--- src/rtl/mem_arb_pkg.sv ---
// mem_arb_pkg: FSM states, port ids and sizing helper
// shared by the two-port memory burst arbiter.
`timescale 1ns/1ps
package mem_arb_pkg;

    typedef enum logic [1:0] {
        IDLE  = 2'd0,
        REQ   = 2'd1,
        BURST = 2'd2
    } state_t;

    localparam logic PORT0 = 1'b0;
    localparam logic PORT1 = 1'b1;

    function automatic int calc_len_w(input int block_size);
        return $clog2(block_size) + 1;
    endfunction

endpackage

--- src/rtl/mem_arb_req_slot.sv ---
// mem_arb_req_slot: one-deep request latch per port with
// overflow detection for pulses that find the slot full.
`timescale 1ns/1ps
module mem_arb_req_slot
    import mem_arb_pkg::*;
#(
    parameter int ADDR_WIDTH = 32,
    parameter int LEN_W      = 4
) (
    input  logic                  clk,
    input  logic                  rst,
    input  logic                  req,
    input  logic [ADDR_WIDTH-1:0] addr,
    input  logic [LEN_W-1:0]      len,
    input  logic                  clr,
    output logic                  pending,
    output logic [ADDR_WIDTH-1:0] addr_q,
    output logic [LEN_W-1:0]      len_q,
    output logic                  overflow
);

    logic accept;

    // a slot being freed this cycle can take a new pulse
    assign accept = req && (!pending || clr);

    // pending flag, latched request and drop pulse
    always_ff @(posedge clk or posedge rst) begin
        if (rst) begin
            pending  <= 1'b0;
            addr_q   <= '0;
            len_q    <= '0;
            overflow <= 1'b0;
        end else begin
            overflow <= req && pending && !clr;
            if (accept) begin
                pending <= 1'b1;
                addr_q  <= addr;
                len_q   <= len;
            end else if (clr) begin
                pending <= 1'b0;
            end
        end
    end

endmodule

--- src/rtl/mem_burst_arbiter.sv ---
// mem_burst_arbiter: shares one burst memory port between the
// icache (0) and dcache (1) refills. MEM_ARB_RR_EN: round-robin.
`timescale 1ns/1ps
module mem_burst_arbiter
    import mem_arb_pkg::*;
#(
    parameter int  ADDR_WIDTH = 32,
    parameter int  DATA_WIDTH = 32,
    parameter int  BLOCK_SIZE = 8,
    localparam int LEN_W      = calc_len_w(BLOCK_SIZE)
) (
    input  logic                  clk,
    input  logic                  rst,
    input  logic                  s0_req,
    input  logic [ADDR_WIDTH-1:0] s0_addr,
    input  logic [LEN_W-1:0]      s0_burst_len,
    output logic                  s0_ready,
    output logic                  s0_valid,
    output logic                  s0_last,
    output logic [DATA_WIDTH-1:0] s0_data,
    input  logic                  s1_req,
    input  logic [ADDR_WIDTH-1:0] s1_addr,
    input  logic [LEN_W-1:0]      s1_burst_len,
    output logic                  s1_ready,
    output logic                  s1_valid,
    output logic                  s1_last,
    output logic [DATA_WIDTH-1:0] s1_data,
    output logic                  m_req,
    output logic [ADDR_WIDTH-1:0] m_addr,
    output logic [LEN_W-1:0]      m_burst_len,
    input  logic                  m_ready,
    input  logic                  m_valid,
    input  logic [DATA_WIDTH-1:0] m_data,
    input  logic                  m_last,
    output logic                  busy,
    output logic                  grant_id,
    output logic                  err_overflow
);

    state_t                state;
    logic                  gnt;
    logic [LEN_W-1:0]      beat_cnt;
    logic                  p0, p1;
    logic [ADDR_WIDTH-1:0] a0, a1;
    logic [LEN_W-1:0]      l0, l1;
    logic                  ovf0, ovf1;
    logic                  clr0, clr1;
    logic [LEN_W-1:0]      gnt_len;
    logic                  term_hit;
    logic                  done;
    logic                  winner;

    mem_arb_req_slot #(
        .ADDR_WIDTH(ADDR_WIDTH),
        .LEN_W     (LEN_W)
    ) u_slot0 (
        .clk     (clk),
        .rst     (rst),
        .req     (s0_req),
        .addr    (s0_addr),
        .len     (s0_burst_len),
        .clr     (clr0),
        .pending (p0),
        .addr_q  (a0),
        .len_q   (l0),
        .overflow(ovf0)
    );

    mem_arb_req_slot #(
        .ADDR_WIDTH(ADDR_WIDTH),
        .LEN_W     (LEN_W)
    ) u_slot1 (
        .clk     (clk),
        .rst     (rst),
        .req     (s1_req),
        .addr    (s1_addr),
        .len     (s1_burst_len),
        .clr     (clr1),
        .pending (p1),
        .addr_q  (a1),
        .len_q   (l1),
        .overflow(ovf1)
    );

    assign gnt_len  = gnt ? l1 : l0;
    // a beat ends the burst on m_last or on the counted final beat
    assign term_hit = m_valid && (m_last || beat_cnt == gnt_len);
    assign done     = (state == BURST) && term_hit;
    assign clr0     = done && (gnt == PORT0);
    assign clr1     = done && (gnt == PORT1);

`ifdef MEM_ARB_RR_EN
    logic last_gnt;

    assign winner = (p0 && p1) ? ~last_gnt : p1;

    // remember who won so the other port wins the next tie
    always_ff @(posedge clk or posedge rst) begin
        if (rst) begin
            last_gnt <= PORT1;
        end else if (state == IDLE && (p0 || p1)) begin
            last_gnt <= winner;
        end
    end
`else
    assign winner = p1;
`endif

    // grant / request / burst sequencing, one burst in flight
    always_ff @(posedge clk or posedge rst) begin
        if (rst) begin
            state       <= IDLE;
            gnt         <= PORT0;
            beat_cnt    <= '0;
            m_req       <= 1'b0;
            m_addr      <= '0;
            m_burst_len <= '0;
        end else begin
            unique case (state)
                IDLE: begin
                    if (p0 || p1) begin
                        gnt         <= winner;
                        state       <= REQ;
                        m_req       <= 1'b1;
                        m_addr      <= winner ? a1 : a0;
                        m_burst_len <= winner ? l1 : l0;
                    end
                end
                REQ: begin
                    if (m_ready) begin
                        state       <= BURST;
                        beat_cnt    <= '0;
                        m_req       <= 1'b0;
                        m_addr      <= '0;
                        m_burst_len <= '0;
                    end
                end
                BURST: begin
                    if (term_hit) begin
                        state <= IDLE;
                    end else if (m_valid) begin
                        beat_cnt <= beat_cnt + LEN_W'(1);
                    end
                end
                default: state <= IDLE;
            endcase
        end
    end

    assign s0_ready     = !p0;
    assign s1_ready     = !p1;
    assign s0_valid     = m_valid && state == BURST && gnt == PORT0;
    assign s1_valid     = m_valid && state == BURST && gnt == PORT1;
    assign s0_last      = s0_valid && term_hit;
    assign s1_last      = s1_valid && term_hit;
    assign s0_data      = m_data;
    assign s1_data      = m_data;
    assign busy         = (state != IDLE) || p0 || p1;
    assign grant_id     = gnt;
    assign err_overflow = ovf0 || ovf1;

endmodule

--- config.mk ---
export PLATFORM = ihp-sg13g2
export DESIGN_NAME = mem_burst_arbiter
export DESIGN_NICKNAME = d
export VERILOG_FILES = /design/src/rtl/mem_arb_pkg.sv /design/src/rtl/mem_arb_req_slot.sv /design/src/rtl/mem_burst_arbiter.sv
export SDC_FILE = /design/constraint.sdc
export NUM_CORES = 1
export LEC_CHECK = 0
export BUFFER_PORTS_ARGS = -buffer_cell sg13g2_buf_4
export CAP_MARGIN = 20
export CORE_MARGIN = 17
export CORE_UTILIZATION = 52
export CTS_BUF_LIST = sg13g2_buf_8
export CTS_CLUSTER_DIAMETER = 200
export DETAILED_ROUTE_END_ITERATION = 12
export PLACE_DENSITY_LB_ADDON = 0.2
export SLEW_MARGIN = 20
export SYNTH_ARGS = -nofsm -noshare
export SYNTH_HDL_FRONTEND = slang
export SYNTH_SLANG_ARGS = --single-unit
--- constraint.sdc ---
create_clock -name clk -period 3.3 [get_ports clk]
set_input_delay 0.33 -clock clk [delete_from_list [all_inputs] [get_ports clk]]
set_output_delay 0.33 -clock clk [all_outputs]
set_load 0.01 [all_outputs]
==> results.md, run 1 <==
- Xor and xnor area share after synthesis: 0.00723
- CTS Root Cell: buf_8
- Filler cells: 840
- Worst-Margin Slew: 0.396 ns
- Depth of the CTS H-tree: 5
- Vias in the first global route: 4109
- CTS Hold Buffers Added: 0
- Max Clk Rate: 0.452 GHz
- Synth unique cells: 28
- Setup Skew: 0.00625 ns
- WL/cell: 30.2 um
- Metal3 wire len: 8.42 mm
- Clk pwr share: 0.269
- Commonest cells in the netlist: dfrbpq_1 (120), mux2_1 (103), buf_1 (76), inv_1 (47), a22oi_1 (37)
- # diodes: 0
- Leading area contributor after synthesis: dfrbpq_1
- Area of the core: 0.0188 mm2
- Initial Utilization: 0.533
- Post-route ant nets: 0
- Routability cong.: 0.528
- Setup TNS: 0 ns
- RSZ-0062 raised after global routing: false
- Crit path max fanout: 8
- Longest Clk Path Bufs: 3
- Avg Vias per Cell: 5.88
- Post-route cell area: 0.0125 mm2
- WL Metal2: 9.57 mm
- Final setup fails: 0
- DRC Markers: 0
- Status: complete, but fails checks
- Cell Area, Placed: 0.0113 mm2
- Syn_area_per_cell: 21.7 um2
- Fin crit share: 0.670
- Synth Cell Area: 0.0100 mm2
- Failing checks: max-fanout violations
- Critical Path End Type: register
- Net count after synthesis: 573
- Buffers on Ports: 124
- Setup crit start kind: register
- Sw Pwr: 1.23 mW
- Top cell type's share of synthesized area: 0.586
- Setup bufs post-CTS: 0
- DRT iter0 DRCs: 142
- Chip height: 173 um
- Rows: 36
- Area growth, synth to finish: 24.2%
- Max-fanout violation count: 1
- Post-CTS sizing: 0
- Worst path arrival time: 2.38 ns
- Die W: 173 um
- Register area: 0.00588 mm2
- Final Hold Fails: 0
- Share of cells above drive strength 1: 0.309
- Initial antenna violation count: 0
- Pwr/cell area: 472 mW/mm2
- Net Sw Frac: 0.209
- Area contributors post-synth: dfrbpq_1 (59%), mux2_1 (19%), buf_1 (5.5%), a22oi_1 (4.0%), inv_1 (2.5%)
- Syn Inst Count: 462
- CTS Buf Count: 49
- Compound-Gate Fraction of Synth Area: 0.0528
- Slew margin rel.: 0.842
- GRT Total Usage: 0.0831
- Comb power frac: 0.208
- Tmin final: 2.21 ns
- Yosys warns: 1
- Grt total ovfl: 0
- Final Util: 0.663
- NumNets Final: 704
- Max-Cap Viols: 0
- Simple-gate share of the synthesized area: 0.0329
- Die area: 0.0299 mm2
- Internal Pwr Total: 4.65 mW
- CTS tree: done
- Most common cell in the netlist: dfrbpq_1
- Slew Viols, Final: 0
- First-pass GRT wire length: 28.6 mm
- Sequential Power Share: 0.523
- Drt total wl: 18.1 mm
- Largest family of logic cells by synthesized area: multiplexers
- Dpl hpwl: 14.0 mm
- P_leak: 514 nW
- Worst-Skew Late Latency: 0.29 ns
- DRT Pass-1 Iters: 4
- Clk slew on worst S/H paths: 0.02 ns
- Crit path kind: reg2reg
- Post-synthesis register bit count: 120
- PnR worst setup slack: 1.09 ns
- Multi-input logic area: 0.00300 mm2
- Tap cells: 0
- CP required: 3.47 ns
- Post-synth top flop: dfrbpq_1
- Setup WS pre-CTS: 1.09 ns
- Hold Path Class: in2reg
- IO Pins: 221
- Sequential fraction of the synthesis area: 0.586
- Pin count of the biggest net entering global routing: 17
- VDD IR max: 5.33 mV
- Routed via count: 3520
- Proportion of synthesized area in mux cells: 0.206
- Metal4 routed WL: 114 um
- Sink Count: 120
-- flip-flops by register name (all words and copies together), names as in the netlist, 2 cells and up --
name,flops
u_slot0.len_q,4
m_burst_len,4
state,2
u_slot1.len_q,4
u_slot1.addr_q,32
beat_cnt,4
m_addr,32
u_slot0.addr_q,32
-- logic make-up (layout without fill, tap and decap cells) --
family | Yosys count | in the layout
flip-flops | 120 | 120
XOR/XNOR | 5 | 5
AO/OA/AOI/OAI | 50 | 50
buffers and inverters | 136 | 273
multiplexers | 113 | 113
AND/OR/NAND/NOR | 38 | 38
-- layer usage --
metal,vias up,share of wire,track usage
Metal4,2,0.0063,0.00225
Metal3,28,0.46,0.138
Metal2,1608,0.53,0.199
Metal5,-,0.00028,0
Metal1,1882,-,-
-- cell type report --
type | count | area share
sequential | 120 | 0.472
timing repair buffer | 169 | 0.171
clock buffer | 49 | 0.0927
clock inverter | 8 | 0.00349
inverter | 47 | 0.0205
multi-input combinational | 206 | 0.241
-- final timing paths --
kind / from / to / slack, ns / depth (start not counted)
max in group asynchronous: rst / m_addr[30]$_DFFE_PP0P_ / 1.93 / 6
max: grant_id$_DFFE_PP0P_ / u_slot0.addr_q[1]$_DFFE_PP0P_ / 1.09 / 8
min reg2reg: m_req$_DFFE_PP0P_ / m_req$_DFFE_PP0P_ / 0.31 / 1
min in group asynchronous: rst / m_addr[7]$_DFFE_PP0P_ / 0.42 / 2
max reg2reg: grant_id$_DFFE_PP0P_ / u_slot0.addr_q[1]$_DFFE_PP0P_ / 1.09 / 8
min: s0_req / u_slot0.pending$_DFFE_PP0P_ / 0.21 / 2
-- through the flow --
| step | power (mW) | hold WS, ns | instances |
|---|---|---|---|
| finish | 5.88 | 0.206 | 599 |
| global route | 6.15 | 0.184 | 599 |
| CTS | 5.91 | 0.193 | 599 |
| detailed placement | 4.32 | 0.306 | 542 |
| global placement | 4.29 | 0.303 | 542 |
| floorplan | 3.91 | 0.299 | 462 |
-- layout by cell type (no fill, tap or decap) --
master / n
nand4_1: 2
nand2b_1: 1
buf_1: 44
nor3_1: 1
buf_8: 49
and4_1: 1
nor2b_1: 2
mux2_1: 103
buf_2: 1
nand2_2: 1
inv_1: 55
dfrbpq_1: 120
xor2_1: 1
o21ai_1: 7
a22oi_1: 37
or2_1: 2
and3_1: 1
a21oi_1: 3
xnor2_1: 4
mux2_2: 10
a21o_1: 3
nor2_1: 8
and2_1: 2
nand2_1: 10
buf_4: 124
nand3_1: 6
or3_1: 1
-- critical path: stages, from the launching register on --
cell and delay (ns):
dfrbpq_1 0.29, mux2_2 0.23, xnor2_1 0.08, nand4_1 0.25
and2_1 0.16, a21oi_1 0.30, buf_1 0.29, buf_1 0.27
mux2_1 0.22
-- power groups by stage --
stage,combinational (mW),clock [mW],sequential [mW]
3_3_place_gp,1.21,0,3.08
4_1_cts,1.24,1.59,3.08
2_1_floorplan,0.881,0,3.03
5_1_grt,1.35,1.66,3.13
3_5_place_dp,1.23,0,3.09
6_report,1.22,1.58,3.07
Power figures use the tool's default switching activity.
==> inputs of run 2 (changes only) <==
- CORE_UTILIZATION: 52 -> 47
- clock period: 3.3 -> 1.8 ns (I/O delays scaled with it)
==> run 2 against run 1 <==
The run still ends with max-fanout violations unresolved. Combinational power grew 92%. Die area grew 8.5%. Register-to-register slack lost 0.95 ns. Flip-flop and latch count is the same. Count of clock-buffer cells in the layout is the same. Via count grew 0.63%. Core utilization shrank 6.0 points. Cell count grew 1.3%. Critical path type unchanged. Critical endpoint is now u_slot0.len_q[0]$_DFFE_PP0P_. Largest cell class unchanged.
==> results.md, run 2 (synthesis gave the netlist of run 1 again) <==
- Worst path arrival time: 1.82 ns
- Die area: 0.0324 mm2
- WL Metal2: 9.81 mm
- NumNets Final: 712
- Grt total ovfl: 0
- Crit path kind: reg2reg
- Max Clk Rate: 0.603 GHz
- Share of cells above drive strength 1: 0.328
- Hold Path Class: in2reg
- Drt total wl: 19.0 mm
- Clk slew on worst S/H paths: 0.02 ns
- Setup WS pre-CTS: 0.0657 ns
- Avg Vias per Cell: 5.84
- Buffers on Ports: 124
- Setup crit start kind: register
- Dpl hpwl: 14.5 mm
- CP required: 1.97 ns
- Failing checks: max-fanout violations
- Max-Cap Viols: 0
- Vias in the first global route: 4070
- Worst-Skew Late Latency: 0.29 ns
- WL/cell: 31.3 um
- PnR worst setup slack: 0.143 ns
- Commonest non-fill, non-tap cell in the layout: buf_4
- Critical Path End Type: register
- Routability cong.: 0.524
- Crit path max fanout: 8
- Rows: 38
- IO Pins: 221
- Tap cells: 0
- Tmin final: 1.66 ns
- Depth of the CTS H-tree: 5
- CTS Buf Count: 49
- Longest Clk Path Bufs: 3
- Setup Skew: 0.00543 ns
- RSZ-0062 raised after global routing: false
- Pin count of the biggest net entering global routing: 17
- P_leak: 630 nW
- Slew margin rel.: 0.806
- CTS Hold Buffers Added: 0
- Post-route ant nets: 0
- Fin crit share: 0.921
- # diodes: 0
- Commonest non-fill, non-tap cells in the layout: buf_4 (127), dfrbpq_1 (119), mux2_1 (103)
- Final Util: 0.602
- Metal3 wire len: 9.03 mm
- Max-fanout violation count: 1
- Top Registers: m_addr (32), u_slot0.addr_q (32), u_slot1.addr_q (32)
- Chip height: 180 um
- CTS Root Cell: buf_8
- Metal4 routed WL: 167 um
- GRT Total Usage: 0.0786
- Area of the core: 0.0209 mm2
- Initial Utilization: 0.480
- Final setup fails: 0
- Initial antenna violation count: 0
- VDD IR max: 13.6 mV
- Final Hold Fails: 0
- Pwr/cell area: 864 mW/mm2
- Worst-Margin Slew: 0.487 ns
- Status: complete, but fails checks
- Sink Count: 120
- DRC Markers: 0
- Die W: 180 um
- Routed via count: 3542
- Setup TNS: 0 ns
- DRT iter0 DRCs: 113
- Filler cells: 1039
- First-pass GRT wire length: 29.4 mm
- DRT Pass-1 Iters: 4
- CTS tree: done
- Slew Viols, Final: 0
- Area growth, synth to finish: 25.4%
run 2: cell count changes in the layout (fill, tap and decap cells not counted), sizes merged:
cell / previous run / this run
buf: 218 / 226
run 2: repair_timing:
item | CTS | global route
setup buffers | 0 | 3
resized for setup | 0 | 2
endpoints found under the setup margin | 0 | 76
hold endpoints to repair | 0 | 0
run 2: area by class of cell:
class,instances,area [um2],area share
clock inverter,8,43.5,0.00346
inverter,47,258,0.0205
multi-input combinational,206,3010,0.239
clock buffer,49,1160,0.0919
timing repair buffer,177,2240,0.178
sequential,120,5880,0.467
run 2: final timing paths:
path,from,to,slack [ns],cells after the start
worst max-delay path,grant_id$_DFFE_PP0P_,u_slot0.len_q[0]$_DFFE_PP0P_,0.14,8
worst min-delay path,s1_req,u_slot1.overflow$_DFF_PP0_,0.06,3
worst max register to register,grant_id$_DFFE_PP0P_,u_slot0.len_q[0]$_DFFE_PP0P_,0.14,8
worst min register to register,m_burst_len[2]$_DFFE_PP0P_,m_burst_len[2]$_DFFE_PP0P_,0.31,2
max in group asynchronous,rst,u_slot0.addr_q[21]$_DFFE_PP0P_,1.01,5
min in group asynchronous,rst,u_slot0.addr_q[31]$_DFFE_PP0P_,0.15,2
run 2: through the flow:
step | power, mW | cell area (um2) | hold slack [ns] | std cells
3_3_place_gp | 7.91 | 11400 | 0.302 | 547
5_1_grt | 11.4 | 12600 | 0.0453 | 607
4_1_cts | 10.9 | 12600 | 0.0509 | 604
3_5_place_dp | 7.97 | 11400 | 0.309 | 547
6_report | 10.9 | 12600 | 0.0611 | 607
2_1_floorplan | 7.16 | 10000 | 0.276 | 462
run 2: per-layer routing:
layer / track usage / vias to the layer above / share of wire
Metal1: - / 1899 / -
Metal2: 0.182 / 1616 / 0.52
Metal3: 0.134 / 25 / 0.48
Metal4: 0.00329 / 2 / 0.0088
Metal5: 0 / - / 0.000053
run 2: critical path, stage by stage, from the launching register on:
cell      delay [ns]
dfrbpq_2        0.24
mux2_2          0.20
xnor2_1         0.08
nand4_1         0.23
and2_1          0.15
a21oi_1         0.13
buf_8           0.12
buf_1           0.18
mux2_1          0.21
run 2: report_power, final:
| group | internal (mW) | switching, mW |
|---|---|---|
| Clock | 2.00 | 0.908 |
| Sequential | 5.19 | 0.440 |
| Combinational | 1.37 | 0.966 |
==> inputs of run 3 (changes only) <==
- BUFFER_PORTS_ARGS: -buffer_cell sg13g2_buf_4 -> unset
- CORE_UTILIZATION: 47 -> 52
- DONT_BUFFER_PORTS: unset -> 1
==> run 3 against run 2 <==
Sequential power is 2% higher. Core utilization grew 1.2 points. Setup slack improved by 0.0039 ns. The run still ends with max-fanout violations unresolved. Maximum frequency rose by 0.23%. First-iteration DRC count rose by 42%. Routed wire length fell by 3.6%. Critical path depth unchanged. Cell count fell by 12%. Critical path type unchanged. Die area down 7.8%.
==> results.md, run 3 (synthesis gave the netlist of run 1 again) <==
- Status: complete, but fails checks
- Failing checks: max-fanout violations
- Vias in the first global route: 3576
- Final Instance Count excl. Fillers: 533
- Fin crit share: 0.918
- GRT Total Usage: 0.0808
- Critical Path End Type: register
- Tmin final: 1.65 ns
- Depth of the CTS H-tree: 5
- VDD IR max: 10.9 mV
- Worst hold path stage count: 1
- Crit path max fanout: 8
- Tap cells: 0
- Dpl cells: 432
- Avg Vias per Cell: 6.35
- Post-CTS sizing: 0
- Setup TNS: 0 ns
- CP required: 1.97 ns
- Metal4 routed WL: 240 um
- Slew margin rel.: 0.784
- Rows: 36
- Worst-Margin Slew: 0.542 ns
- Metal3 wire len: 8.43 mm
- Max-fanout violation count: 1
- Initial Utilization: 0.533
- Slew Viols, Final: 0
- RSZ-0062 raised after global routing: false
- Crit path cell chain: mux2_2 -> xnor2_1 -> nand4_1 -> and2_1 -> a21oi_1 -> buf_4 -> buf_2 -> mux2_1
- Worst path depth: 8
- Filler cells: 904
- Grt total ovfl: 0
- RR Startpoint: grant_id$_DFFE_PP0P_
- Cell Area, Placed: 0.00963 mm2
- R2R setup slack: 0.15 ns
- Commonest non-fill, non-tap cell in the layout: dfrbpq_1
- Drt total wl: 18.3 mm
- # diodes: 0
- Dpl hpwl: 13.4 mm
- WL/cell: 34.4 um
- Sink Count: 120
- Max-Cap Viols: 0
- Top Registers: m_addr (32), u_slot0.addr_q (32), u_slot1.addr_q (32)
- Worst-Skew Late Latency: 0.29 ns
- Chip height: 173 um
- FF-to-FF path depth: 8
- NumNets Final: 638
- Sw Pwr: 2.25 mW
- Crit path kind: reg2reg
- Area of the core: 0.0188 mm2
- Final setup fails: 0
- Setup crit start kind: register
- Clk slew on worst S/H paths: 0.02 ns
- Worst setup path endpoint: u_slot0.addr_q[5]$_DFFE_PP0P_
- Setup Skew: 0.00650 ns
- Worst Setup SP: grant_id$_DFFE_PP0P_
- IO Pins: 221
- Family with the most delay on the worst path: multiplexers
- Area growth, synth to finish: 15.1%
- Setup bufs post-CTS: 0
- Worst path arrival time: 1.82 ns
- Clk pwr share: 0.279
- DRC Markers: 0
- Pin count of the biggest net entering global routing: 17
- Max Clk Rate: 0.605 GHz
- Final Hold Fails: 0
- Buf/Inv on CP: 2
- Post-route cell area: 0.0115 mm2
- Commonest non-fill, non-tap cells in the layout: dfrbpq_1 (120), mux2_1 (103), inv_1 (54)
- Post-route ant nets: 0
- Die area: 0.0299 mm2
- Die W: 173 um
- Pwr/cell area: 908 mW/mm2
- P_leak: 549 nW
- Buffers on Ports: 0
- First-pass GRT wire length: 27.0 mm
- Max Used Layer: Metal5
- DRT iter0 DRCs: 160
- WL Metal2: 9.65 mm
- Setup WS pre-CTS: 0.137 ns
- Reg2reg end: u_slot0.addr_q[5]$_DFFE_PP0P_
- Routability cong.: 0.522
- Sequential Power Share: 0.545
- Hold Path Class: in2reg
- Initial antenna violation count: 0
- Hold Slack: 0.0162 ns
- DRT Pass-1 Iters: 6
- CTS Root Cell: buf_8
- Routed via count: 3382
- PnR worst setup slack: 0.147 ns
- Comb power frac: 0.175
- CTS Buf Count: 49
- Net Sw Frac: 0.214
- CTS tree: done
- Longest Clk Path Bufs: 3
- Slowest CP cell: dfrbpq_1
- Largest stage delay, worst path: 0.24 ns
- Share of cells above drive strength 1: 0.141
- Internal Pwr Total: 8.24 mW
[run 3: cell count changes in the layout (fill, tap and decap cells not counted), sizes merged]
cell	previous run	this run
buf	226	108
dlygate4sd3	0	44
[run 3: metrics by stage]
step           total power, mW  utilization
2_1_floorplan             7.16            -
3_3_place_gp              7.48        0.512
3_5_place_dp              7.54        0.512
4_1_cts                   10.5        0.581
5_1_grt                   11.0        0.614
6_report                  10.5        0.614
[run 3: layer usage]
layer,vias up,global-route usage
Metal2,1578,0.190
Metal1,1741,-
Metal3,59,0.136
Metal5,-,0
Metal4,4,0.00375
[run 3: power groups by stage]
stage	combinational (mW)	sequential, mW	clock [mW]
finish	1.84	5.72	2.93
global route	2.03	5.83	3.09
CTS	1.79	5.75	2.96
detailed placement	1.78	5.76	0
global placement	1.72	5.76	0
floorplan	1.61	5.55	0
[run 3: worst min path at each step]
stage	slack [ns]	end	start
5_1_grt	0.0003	u_slot0.addr_q[30]$_DFFE_PP0P_	s0_addr[30]
6_report	0.02	u_slot1.addr_q[17]$_DFFE_PP0P_	s1_addr[17]
3_5_place_dp	0.28	u_slot0.overflow$_DFF_PP0_	s0_req
2_1_floorplan	0.28	u_slot0.overflow$_DFF_PP0_	s0_req
4_1_cts	0.0002	u_slot1.addr_q[26]$_DFFE_PP0P_	s1_addr[26]
3_3_place_gp	0.28	u_slot0.pending$_DFFE_PP0P_	s0_req
[run 3: timing repair]
action	4_1_cts	5_1_grt
hold buffers	6	38
setup endpoints to repair	0	0
hold endpoints to repair	8	38
[run 3: layout make-up]
class                      count  area [um2]  area share
clock buffer                  49        1160       0.100
clock inverter                 8        43.5     0.00377
inverter                      47         258      0.0223
multi-input combinational    206        3000       0.260
sequential                   120        5880       0.509
timing repair buffer         103        1210       0.105
